`src/rtl/pipe_flow_ctrl.sv`:
```
// pipe_flow_ctrl: central enable/clear controller for the five-stage
// pipeline. It merges the hazard stall, the multiply/divide busy window and
// the CP0 exception/interrupt request into per-stage-register controls. It
// also owns the MDU busy counter and a saturating stalled-cycle counter.
module pipe_flow_ctrl #(
  parameter int MULT_CYCLES = 5,
  parameter int DIV_CYCLES  = 10,
  parameter int CNT_W       = 4
) (
  input  logic             clk,
  input  logic             reset,
  input  logic             hz_stall,
  input  logic             D_md_use,
  input  logic             E_md_start,
  input  logic             E_md_div,
  input  logic             req,
  output logic             F_en,
  output logic             FD_en,
  output logic             FD_clr,
  output logic             DE_clr,
  output logic             EM_clr,
  output logic             MW_req,
  output logic             md_start_q,
  output logic             md_busy,
  output logic [CNT_W-1:0] md_cnt,
  output logic [31:0]      stall_cycles
);

  // Reload values for the busy counter, sized to the counter width.
  localparam logic [CNT_W-1:0] MULT_LD  = CNT_W'(MULT_CYCLES);
  localparam logic [CNT_W-1:0] DIV_LD   = CNT_W'(DIV_CYCLES);
  localparam logic [CNT_W-1:0] CNT_ZERO = {CNT_W{1'b0}};
  localparam logic [CNT_W-1:0] CNT_ONE  = {{(CNT_W-1){1'b0}}, 1'b1};
  localparam logic [31:0]      STALL_MAX = 32'hFFFF_FFFF;

  logic [CNT_W-1:0] md_cnt_r;
  logic [31:0]      stall_cycles_r;
  logic             md_start_q_s;
  logic             md_busy_s;
  logic             md_stall_s;
  logic             stall_s;

  // Qualified MDU start, busy flag and the merged stall decision.
  // A flushed instruction must never start the MDU, and a flush overrides
  // any stall in the same cycle.
  always_comb begin
    md_start_q_s = 1'b0;
    md_busy_s    = 1'b0;
    md_stall_s   = 1'b0;
    stall_s      = 1'b0;
    md_start_q_s = E_md_start & ~req;
    if (md_cnt_r != CNT_ZERO) begin
      md_busy_s = 1'b1;
    end else begin
      md_busy_s = 1'b0;
    end
    md_stall_s = D_md_use & (md_busy_s | md_start_q_s);
    stall_s    = (hz_stall | md_stall_s) & ~req;
  end

  // Pipeline register controls, with priority flush > stall > normal.
  always_comb begin
    F_en   = 1'b1;
    FD_en  = 1'b1;
    FD_clr = 1'b0;
    DE_clr = 1'b0;
    EM_clr = 1'b0;
    MW_req = 1'b0;
    if (req) begin
      // Flush: PC loads the handler address, all younger stages cleared.
      F_en   = 1'b1;
      FD_en  = 1'b1;
      FD_clr = 1'b1;
      DE_clr = 1'b1;
      EM_clr = 1'b1;
      MW_req = 1'b1;
    end else if (stall_s) begin
      // Freeze F and D, inject a bubble into E; E, M, W keep draining.
      F_en   = 1'b0;
      FD_en  = 1'b0;
      FD_clr = 1'b0;
      DE_clr = 1'b1;
      EM_clr = 1'b0;
      MW_req = 1'b0;
    end else begin
      F_en   = 1'b1;
      FD_en  = 1'b1;
      FD_clr = 1'b0;
      DE_clr = 1'b0;
      EM_clr = 1'b0;
      MW_req = 1'b0;
    end
  end

  // MDU busy counter: load on a qualified start, otherwise count down to 0.
  // A start while already busy simply reloads; an in-flight operation keeps
  // counting through a flush because it was issued before the fault.
  always_ff @(posedge clk) begin
    if (reset) begin
      md_cnt_r <= CNT_ZERO;
    end else if (md_start_q_s) begin
      if (E_md_div) begin
        md_cnt_r <= DIV_LD;
      end else begin
        md_cnt_r <= MULT_LD;
      end
    end else if (md_cnt_r != CNT_ZERO) begin
      md_cnt_r <= md_cnt_r - CNT_ONE;
    end else begin
      md_cnt_r <= md_cnt_r;
    end
  end

  // Saturating count of stalled cycles; flush cycles are not stalls.
  always_ff @(posedge clk) begin
    if (reset) begin
      stall_cycles_r <= 32'd0;
    end else if (stall_s && (stall_cycles_r != STALL_MAX)) begin
      stall_cycles_r <= stall_cycles_r + 32'd1;
    end else begin
      stall_cycles_r <= stall_cycles_r;
    end
  end

  // Drive the status outputs from the internal state.
  always_comb begin
    md_start_q   = md_start_q_s;
    md_busy      = md_busy_s;
    md_cnt       = md_cnt_r;
    stall_cycles = stall_cycles_r;
  end

endmodule

```
`config.mk`:
```
export PLATFORM = ihp-sg13g2
export DESIGN_NAME = pipe_flow_ctrl
export DESIGN_NICKNAME = d
export VERILOG_FILES = /design/src/rtl/pipe_flow_ctrl.sv
export SDC_FILE = /design/constraint.sdc
export NUM_CORES = 1
export LEC_CHECK = 0
export BUFFER_PORTS_ARGS = -buffer_cell sg13g2_buf_2
export CORE_AREA = 30 30 119 122
export CTS_BUF_LIST = sg13g2_buf_16
export CTS_CLUSTER_SIZE = 4
export DETAILED_ROUTE_END_ITERATION = 10
export DIE_AREA = 0 0 149 152
export GPL_TIMING_DRIVEN = 0
export PLACE_DENSITY = 0.77
export SETUP_SLACK_MARGIN = 0.05
export SKIP_CTS_REPAIR_TIMING = 1
export SLEW_MARGIN = 20
export SYNTH_ARGS = -nofsm -noshare
export SYNTH_HDL_FRONTEND = slang
export SYNTH_SLANG_ARGS = --single-unit
```
`constraint.sdc`:
```
create_clock -name clk -period 1.4 [get_ports clk]
set_clock_uncertainty 0.05 [all_clocks]
set_input_delay 0.21 -clock clk [delete_from_list [all_inputs] [get_ports clk]]
set_output_delay 0.21 -clock clk [all_outputs]
set_load 0.02 [all_outputs]
```
==> run summary, run 1 <==
count of final setup violators -> 3
Net Sw Frac -> 0.162
synth top area cells -> dfrbpq_1, mux2_1, nor2_1
Worst-path clk slew -> 0.02 ns
Starting DRT DRC Count -> 160
CP top delay family -> buffers and inverters
final antenna-violating net count -> 0
status -> finished with violations
sink of the worst hold path -> md_cnt[2]
Avg WL per Cell -> 22.6 um
XOR/XNOR Fraction of Synth Area -> 0.00378
static leakage -> 195 nW
Util after Layout -> 0.683
DIE WIDTH -> 149 um
first-pass GRT wire length -> 12400 um
GRT overflow -> 0
drt drc -> 0
Pint -> 0.00244 W
fraction of layout cells with a size suffix above 1 -> 0.279
max-fanout violation count -> 0
CTS Buf Count -> 9
FF-to-FF path depth -> 9
number of global-route vias before repair -> 1856
mux cell area share after synthesis -> 0.0708
R2R setup slack -> -0.06 ns
routed via count -> 2067
sequential-to-total area share from yosys stat -> 0.459
CTS tree -> built
Yosys top cell area share -> 0.459
hold path start -> E_md_div
prevailing post-synth register cell -> dfrbpq_1
f_max -> 0.686 GHz
setup ws final -> -0.0578 ns
failing checks -> setup timing
Hold Path Cell Cnt -> 2
Layout area overhead -> 42.5%
Syn Std Cell Area -> 3840 um^2
chip height -> 152 um
count of cell types in the netlist -> 31
Net Sw Power -> 0.000471 W
crit-path cells -> nor4_2 > a221oi_1 > buf_2 > buf_8 > buf_16 > nand3_1 > buf_4 > nor3_1 > mux2_1
worst path bufs/invs -> 4
Worst-Skew Late Latency -> 0.16 ns
Final Routed Wirelength -> 8660 um
Initial Util -> 0.480
simple-gate share of the synthesized area -> 0.322
drt pass-1 iters -> 4
post-placement cell count -> 339
#FFs+latches synth -> 36
DP HPWL -> 6310 um
Non-Filler Instances -> 383
RSZ-0062 raised after global routing -> yes
WHS -> 0.184 ns
period utilization -> 1.04
final instance area -> 5480 um^2
critical path data arrival time -> 1.45 ns
placed inst area -> 4610 um^2
clk sink count -> 36
Synth area leader -> dfrbpq_1
NumNets Final -> 385
VDD IR max -> 9.10 mV
GRT Resource Usage Total -> 0.0494
Crit. End Element -> register
tapcell count -> 0
Synth Instances -> 248
row count -> 24
Worst Setup Start Kind -> register
sequential share of power -> 0.490
crit-path max FO -> 8
via/cell ratio -> 5.40
WP data required -> 1.39 ns
Final min period -> 1.46 ns
initial antenna violation count -> 0
largest family of logic cells by synthesized area -> simple AND/OR/NAND/NOR gates
Hold Fails Final Rpt -> 0
largest net degree at the start of global routing -> 9
max_cap viols -> 0
pre-CTS setup slack -> -0.296 ns
antenna cells -> 0
die area -> 22600 um^2
I/O Pins -> 51
critical path class -> reg -> reg
Power Density -> 532 nW/um^2
gpl congestion -> 0.526
worst hold path class -> in -> reg
clock share of power -> 0.448
Root Driver -> buf_16
Least-Margin Pin Slew -> 0.242 ns
commonest cells after routing, fill and taps aside -> buf_2, buf_1, tiehi
Syn. warnings -> 1
CP max stage delay -> 0.20 ns
worst r2r src -> md_cnt[3]
# port buffers -> 49
Slew headroom -> 0.903
max-slew violations -> 0
H-tree levels -> 3
Critical R2R Capture -> stall_cycles[13]
total core area -> 8010 um^2
Compound-Gate Fraction of Synth Area -> 0.0826
mean post-synth cell area -> 15.5 um^2
Comb pwr share -> 0.062
Slowest-stage cell, CP -> dfrbpq_2
Max clock buf depth -> 2
commonest non-fill, non-tap cell in the layout -> buf_2
-- cell families (layout without fill, tap and decap cells) --
| family | Yosys count | count (layout) |
|---|---|---|
| other cells | 1 | 36 |
| compound gates | 33 | 33 |
| simple gates | 129 | 129 |
| buf+inv | 33 | 133 |
| flops | 36 | 36 |
| mux | 15 | 15 |
| xor+xnor | 1 | 1 |
-- per-stage QoR --
stage	power, W	TNS (ns)
after global placement	0.00157	-1.33
final	0.00291	-0.0961
after floorplan	0.00152	0
after CTS	0.00289	-3.42
after detailed placement	0.00158	-3.38
after global routing	0.00299	-0.510
-- registers in the layout, indices dropped and copies added, names as in the netlist --
register	cells
stall_cycles	32
md_cnt	4
-- cells in the mapped netlist, types with 7 or more instances --
library cell and number:
dfrbpq_1 36, nor2b_1 13, a21oi_1 15, mux2_1 15, inv_1 16, nor2_1 31
nand4_1 7, nand2_1 13, nor3_1 18, o21ai_1 14, or3_1 12, nand3_1 11
buf_1 11
-- how the worst max path moves through the flow --
| stage | slack, ns | end | cells past startpoint | start |
|---|---|---|---|---|
| after detailed placement | -0.30 | stall_cycles[13] | 8 | hz_stall |
| final | -0.06 | stall_cycles[13] | 9 | md_cnt[3] |
| after CTS | -0.27 | stall_cycles[13] | 7 | md_cnt[1] |
| after global placement | -0.15 | stall_cycles[12] | 7 | E_md_start |
| after global routing | -0.12 | stall_cycles[13] | 9 | md_cnt[3] |
| after floorplan | 0.04 | stall_cycles[15] | 6 | md_cnt[3] |
-- worst reg2reg max path: cells and delay by family (launching register included) --
family,cells,stage delay (ns)
and+or+nand+nor,3,0.34
DFF,1,0.20
AOI/OAI and AO/OA,1,0.15
buffers and inverters,4,0.40
muxes,1,0.20
-- final cells by class --
type / count / area [um^2]
Buffer: 16 / 152
Clock buffer: 9 / 408
Clock inverter: 7 / 38.1
Fill cell: 386 / 2540
Inverter: 17 / 96.2
Multi-Input combinational cell: 178 / 1950
Sequential cell: 36 / 1790
Tie cell: 36 / 261
Timing Repair Buffer: 84 / 787
-- per-layer routing --
metal	global-route usage	up-vias	wire, um
Metal1	-	1124	-
Metal5	0	-	18
Metal2	0.124	911	4790
Metal3	0.0777	29	3660
Metal4	0	3	198
-- power by group through the flow --
stage | Sequential, W | Clock, W | Combinational (W)
final | 0.00143 | 0.00130 | 0.000180
after floorplan | 0.00144 | 0 | 0.0000789
after global routing | 0.00143 | 0.00136 | 0.000198
after detailed placement | 0.00144 | 0 | 0.000144
after global placement | 0.00144 | 0 | 0.000135
after CTS | 0.00143 | 0.00132 | 0.000145
(Power assumes the default switching activity.)
==> inputs of run 2 (changes only) <==
--- a/config.mk
+++ b/config.mk
@@ -11,7 +11,6 @@
 export CTS_CLUSTER_SIZE = 4
 export DETAILED_ROUTE_END_ITERATION = 10
 export DIE_AREA = 0 0 149 152
-export GPL_TIMING_DRIVEN = 0
 export PLACE_DENSITY = 0.77
 export SETUP_SLACK_MARGIN = 0.05
 export SKIP_CTS_REPAIR_TIMING = 1
==> run 2 against run 1 <==
Effect of this change:
- the run now ends clean
- worst setup slack better by 0.088 ns
- sequential share of layout area is 0.35 points lower
- clock power hardly changed
- hold slack worse by 0.011 ns
- core utilization is 0.75 points higher
- sequential power hardly changed
- via count is 4.2% higher
- critical path depth is 3 lower
- power hardly changed
- final area is 1.1% higher
- critical path type unchanged
- critical endpoint is now stall_cycles[0]
- largest power group unchanged
- highest routed layer unchanged
==> run summary, run 2 (same netlist as run 1, synthesis figures left out) <==
Power Density -> 526 nW/um^2 (-1.0%)
Non-Filler Instances -> 395 (+3.1%)
status -> completed
Starting DRT DRC Count -> 131 (-18%)
drt drc -> 0 (unchanged)
max-slew violations -> 0 (unchanged)
row count -> 24 (unchanged)
antenna cells -> 0 (unchanged)
Net Sw Power -> 0.000482 W (+2.4%)
number of global-route vias before repair -> 1971 (+6.2%)
worst r2r src -> stall_cycles[11]
crit-path max FO -> 7 (-1)
Hold Fails Final Rpt -> 0 (unchanged)
Worst-path clk slew -> 0.02 ns (about the same)
commonest non-fill, non-tap cell in the layout -> buf_2
final antenna-violating net count -> 0 (unchanged)
H-tree levels -> 3 (unchanged)
critical path data arrival time -> 1.34 ns (-0.11 ns)
chip height -> 152 um (unchanged)
Max clock buf depth -> 2 (unchanged)
clock share of power -> 0.452 (+0.004)
static leakage -> 187 nW (-4.2%)
Fillers -> 397 (+2.8%)
drt pass-1 iters -> 4 (unchanged)
CTS Buf Count -> 9 (unchanged)
Net Sw Frac -> 0.165 (+0.00375)
f_max -> 0.730 GHz (+6.4%)
Least-Margin Pin Slew -> 0.210 ns (-0.0325 ns)
DIE WIDTH -> 149 um (unchanged)
Multi-input gate area -> 1970 um^2 (+1.0%)
RSZ-0062 raised after global routing -> yes
worst hold path class -> in -> reg
Comb pwr share -> 0.058 (-0.004)
tapcell count -> 0 (unchanged)
Initial Util -> 0.480 (unchanged)
commonest cells after routing, fill and taps aside -> buf_2, buf_1, tiehi
first-pass GRT wire length -> 12700 um (+2.5%)
GRT overflow -> 0 (unchanged)
Worst Setup Start Kind -> register
fraction of layout cells with a size suffix above 1 -> 0.284 (+0.00417)
hold path start -> E_md_div
Final Power -> 0.00291 W (about the same)
initial antenna violation count -> 0 (unchanged)
Layout area overhead -> 44.1%
gpl congestion -> 0.523 (-0.65%)
Root Driver -> buf_16
post-placement cell count -> 354 (+4.4%)
clk sink count -> 36 (unchanged)
Largest register FFs -> 32 (unchanged)
Pint -> 0.00243 W (-0.37%)
CTS tree -> built
Slew headroom -> 0.916 (+0.0130)
sequential share of power -> 0.490 (about the same)
Worst-Skew Late Latency -> 0.16 ns (about the same)
DP HPWL -> 6550 um (+3.7%)
GRT Resource Usage Total -> 0.0500 (+0.000522)
max-fanout violation count -> 0 (unchanged)
count of final setup violators -> 0 (-3)
Avg WL per Cell -> 23.5 um (+3.7%)
# port buffers -> 50 (+2.0%)
critical path class -> reg -> reg
register area -> 1790 um^2 (unchanged)
NumNets Final -> 397 (+3.1%)
via/cell ratio -> 5.45 (+1.0%)
total core area -> 8010 um^2 (unchanged)
Final min period -> 1.37 ns (-0.0881 ns)
Crit. End Element -> register
WP data required -> 1.37 ns (-0.02 ns)
die area -> 22600 um^2 (unchanged)
Util after Layout -> 0.691 (+0.00747)
max_cap viols -> 0 (unchanged)
period utilization -> 0.978 (-0.0629)
largest net degree at the start of global routing -> 9 (unchanged)
Setup crit start -> stall_cycles[11]
VDD IR max -> 7.64 mV (-16%)
I/O Pins -> 51 (unchanged)
routed via count -> 2154 (+4.2%)
Final Routed Wirelength -> 9270 um (+7.0%)
run 2: path summary, 6_finish.rpt:
kind | end | slack, ns | depth (start not counted)
hold reg to reg | stall_cycles[7] | 0.27 | 2
setup / recovery | stall_cycles[0] | 0.03 | 6
hold / removal | md_cnt[2] | 0.17 | 2
setup reg to reg | stall_cycles[0] | 0.03 | 6
run 2: area by class of cell:
class | instances | area share
inverter | 17 | 0.0174
clock inverter | 7 | 0.00688
clock buffer | 9 | 0.0737
multi-input combinational | 178 | 0.355
timing repair buffer | 112 | 0.177
sequential | 36 | 0.323
tie | 36 | 0.0472
run 2: per-stage QoR:
| step | setup WS [ns] | TNS (ns) | area [um^2] | hold WS (ns) |
|---|---|---|---|---|
| after floorplan | 0.0433 | 0 | 4120 | 0.246 |
| after global placement | -0.0184 | -0.0713 | 4710 | 0.264 |
| after detailed placement | -0.0405 | -0.317 | 4710 | 0.268 |
| after CTS | -0.0544 | -0.518 | 5150 | 0.162 |
| after global routing | -0.0407 | -0.165 | 5540 | 0.173 |
| final | 0.0303 | 0 | 5540 | 0.173 |
run 2: power groups by stage:
stage          clock, W  sequential, W  combinational [W]
2_1_floorplan         0        0.00144          0.0000789
3_3_place_gp          0        0.00144           0.000134
3_5_place_dp          0        0.00144           0.000137
4_1_cts         0.00133        0.00143           0.000138
5_1_grt         0.00137        0.00143           0.000184
6_report        0.00132        0.00143           0.000168
run 2: metal layers:
metal	track usage	vias to the layer above	wire length, um
Metal1	-	1143	-
Metal2	0.136	953	5480
Metal5	0	-	2
Metal3	0.0703	56	3500
Metal4	0	2	286
run 2: worst max-delay path, stage by stage (launching register included):
cell and delay (ns):
dfrbpq_2 0.20, nand3_1 0.18, nor4_2 0.17, buf_2 0.14
and4_1 0.28, nor3_2 0.08, nor3_1 0.13
==> inputs of run 3 (changes only) <==
--- a/config.mk
+++ b/config.mk
@@ -6,12 +6,14 @@
 export NUM_CORES = 1
 export LEC_CHECK = 0
 export BUFFER_PORTS_ARGS = -buffer_cell sg13g2_buf_2
-export CORE_AREA = 30 30 119 122
+export CELL_PAD_IN_SITES_DETAIL_PLACEMENT = 2
+export CELL_PAD_IN_SITES_GLOBAL_PLACEMENT = 2
+export CORE_AREA = 30 30 141 144
 export CTS_BUF_LIST = sg13g2_buf_16
 export CTS_CLUSTER_SIZE = 4
 export DETAILED_ROUTE_END_ITERATION = 10
-export DIE_AREA = 0 0 149 152
-export PLACE_DENSITY = 0.77
+export DIE_AREA = 0 0 171 174
+export PLACE_DENSITY_LB_ADDON = 0.1
 export SETUP_SLACK_MARGIN = 0.05
 export SKIP_CTS_REPAIR_TIMING = 1
 export SLEW_MARGIN = 20
==> run 3 against run 2 <==
Effect of this change:
- sequential power about the same
- die area up 31%
- clock-buffer cell count unchanged
- hold slack worse by 0.011 ns
- non-clock buffer count up 8
- flip-flop and latch count unchanged
- critical path depth up 2
- combinational power up 32%
==> run summary, run 3 (same netlist as run 1, synthesis figures left out) <==
Layout area overhead -> 51.5%
critical path data arrival time -> 1.12 ns (-0.22 ns)
Initial Util -> 0.307 (-0.173)
commonest non-fill, non-tap cell in the layout -> buf_2
VDD IR max -> 6.09 mV (-20%)
initial antenna violation count -> 0 (unchanged)
H-tree levels -> 3 (unchanged)
max_cap viols -> 0 (unchanged)
tapcell count -> 0 (unchanged)
# port buffers -> 50 (unchanged)
Least-Margin Pin Slew -> 0.219 ns (+0.00943 ns)
Pint -> 0.00247 W (+1.7%)
WHS -> 0.162 ns (-0.0106 ns)
Net Sw Frac -> 0.167 (+0.00131)
drt pass-1 iters -> 4 (unchanged)
Max clock buf depth -> 2 (unchanged)
max-fanout violation count -> 0 (unchanged)
DIE WIDTH -> 171 um (+15%)
commonest cells after routing, fill and taps aside -> buf_2, buf_1, tiehi
Fillers -> 841 (+110%)
WP data required -> 1.14 ns (-0.23 ns)
Worst Setup Start Kind -> register
Power Density -> 510 nW/um^2 (-3.1%)
crit-path max FO -> 6 (-1)
drt drc -> 0 (unchanged)
Worst-path clk slew -> 0.02 ns (about the same)
via/cell ratio -> 5.25 (-3.7%)
sequential share of power -> 0.480 (-0.010)
largest net degree at the start of global routing -> 9 (unchanged)
final instance area -> 5820 um^2 (+5.1%)
die area -> 29800 um^2 (+31%)
CTS tree -> built
Slew headroom -> 0.913 (-0.00376)
clk sink count -> 36 (unchanged)
Starting DRT DRC Count -> 89 (-32%)
Final min period -> 1.38 ns (+0.0131 ns)
count of final setup violators -> 0 (unchanged)
total core area -> 12500 um^2 (+56%)
antenna cells -> 0 (unchanged)
I/O Pins -> 51 (unchanged)
DP HPWL -> 7310 um (+12%)
Comb pwr share -> 0.074 (+0.016)
static leakage -> 444 nW (+140%)
worst hold path class -> in -> reg
clock share of power -> 0.446 (-0.006)
Hold Fails Final Rpt -> 0 (unchanged)
row count -> 30 (+25%)
Final Routed Wirelength -> 9760 um (+5.3%)
Util after Layout -> 0.465 (-0.226)
fraction of layout cells with a size suffix above 1 -> 0.303 (+0.0192)
Crit. End Element -> primary output
Final Power -> 0.00297 W (+1.8%)
GRT overflow -> 0 (unchanged)
Largest register FFs -> 32 (unchanged)
period utilization -> 0.988 (+0.00935)
chip height -> 174 um (+14%)
gpl congestion -> 0.523 (about the same)
critical path class -> reg -> out
max-slew violations -> 0 (unchanged)
Worst-Skew Late Latency -> 0.16 ns (about the same)
final antenna-violating net count -> 0 (unchanged)
CTS Buf Count -> 9 (unchanged)
Avg WL per Cell -> 24.2 um (+3.3%)
number of global-route vias before repair -> 2218 (+13%)
NumNets Final -> 405 (+2.0%)
RSZ-0062 raised after global routing -> yes
first-pass GRT wire length -> 14500 um (+14%)
placed inst area -> 4760 um^2 (+1.0%)
Root Driver -> buf_16
GRT Resource Usage Total -> 0.0433 (-0.00663)
routed via count -> 2117 (-1.7%)
status -> completed
f_max -> 0.723 GHz (-0.95%)
Net Sw Power -> 0.000495 W (+2.6%)
-- run 3: cell count changes in the layout (fill, tap and decap cells not counted), moves of 2 or more --
cell / change
buf_8: +2
dfrbpq_2: +2
dfrbpq_1: -2
buf_16: +4
buf_2: -3
buf_4: +2
nor3_2: +3
buf_1: +3
nor3_1: -3
-- run 3: final timing paths --
check	from	end	slack [ns]	cells past startpoint
max	md_cnt[3]	FD_en	0.02	8
min	E_md_div	md_cnt[2]	0.16	2
max reg2reg	md_cnt[3]	stall_cycles[3]	0.03	9
min reg2reg	stall_cycles[7]	stall_cycles[7]	0.26	2
-- run 3: metal layers --
| metal | share of wire | up-vias | track usage | wire length, um |
|---|---|---|---|---|
| Metal1 | - | 1161 | - | - |
| Metal2 | 0.55 | 956 | 0.107 | 5400 |
| Metal3 | 0.45 | 0 | 0.0696 | 4360 |
| Metal4 | 0 | 0 | 0 | 0 |
| Metal5 | 0 | - | 0 | 0 |
-- run 3: cell type report --
class                           instances  area, um^2  share of cell area
Multi-Input combinational cell        178        1980               0.341
Sequential cell                        36        1790               0.307
Clock inverter                          7        38.1             0.00655
Tie cell                               36         261              0.0449
Clock buffer                            9         408              0.0701
Inverter                               17         107              0.0184
Timing Repair Buffer                  120        1230               0.212
-- run 3: critical path, stage by stage (launching register included) --
cell and delay, ns:
dfrbpq_2 0.19, nor4_2 0.19, a221oi_1 0.14, buf_4 0.13, buf_8 0.08, buf_16 0.07, inv_8 0.03, buf_16 0.07
buf_16 0.06
-- run 3: power by group through the flow --
stage | combinational (W) | clock (W) | sequential, W
6_report | 0.000221 | 0.00132 | 0.00142
5_1_grt | 0.000245 | 0.00140 | 0.00142
4_1_cts | 0.000148 | 0.00135 | 0.00142
3_5_place_dp | 0.000148 | 0 | 0.00143
3_3_place_gp | 0.000144 | 0 | 0.00143
2_1_floorplan | 0.0000789 | 0 | 0.00144
-- run 3: stage by stage --
| stage | setup TNS, ns | worst slack (ns) | std cells |
|---|---|---|---|
| after detailed placement | -0.304 | -0.0731 | 359 |
| after CTS | -0.288 | -0.0961 | 375 |
| after floorplan | 0 | 0.0433 | 283 |
| final | 0 | 0.0172 | 403 |
| after global placement | -0.0778 | -0.0319 | 359 |
| after global routing | -0.745 | -0.0815 | 403 |
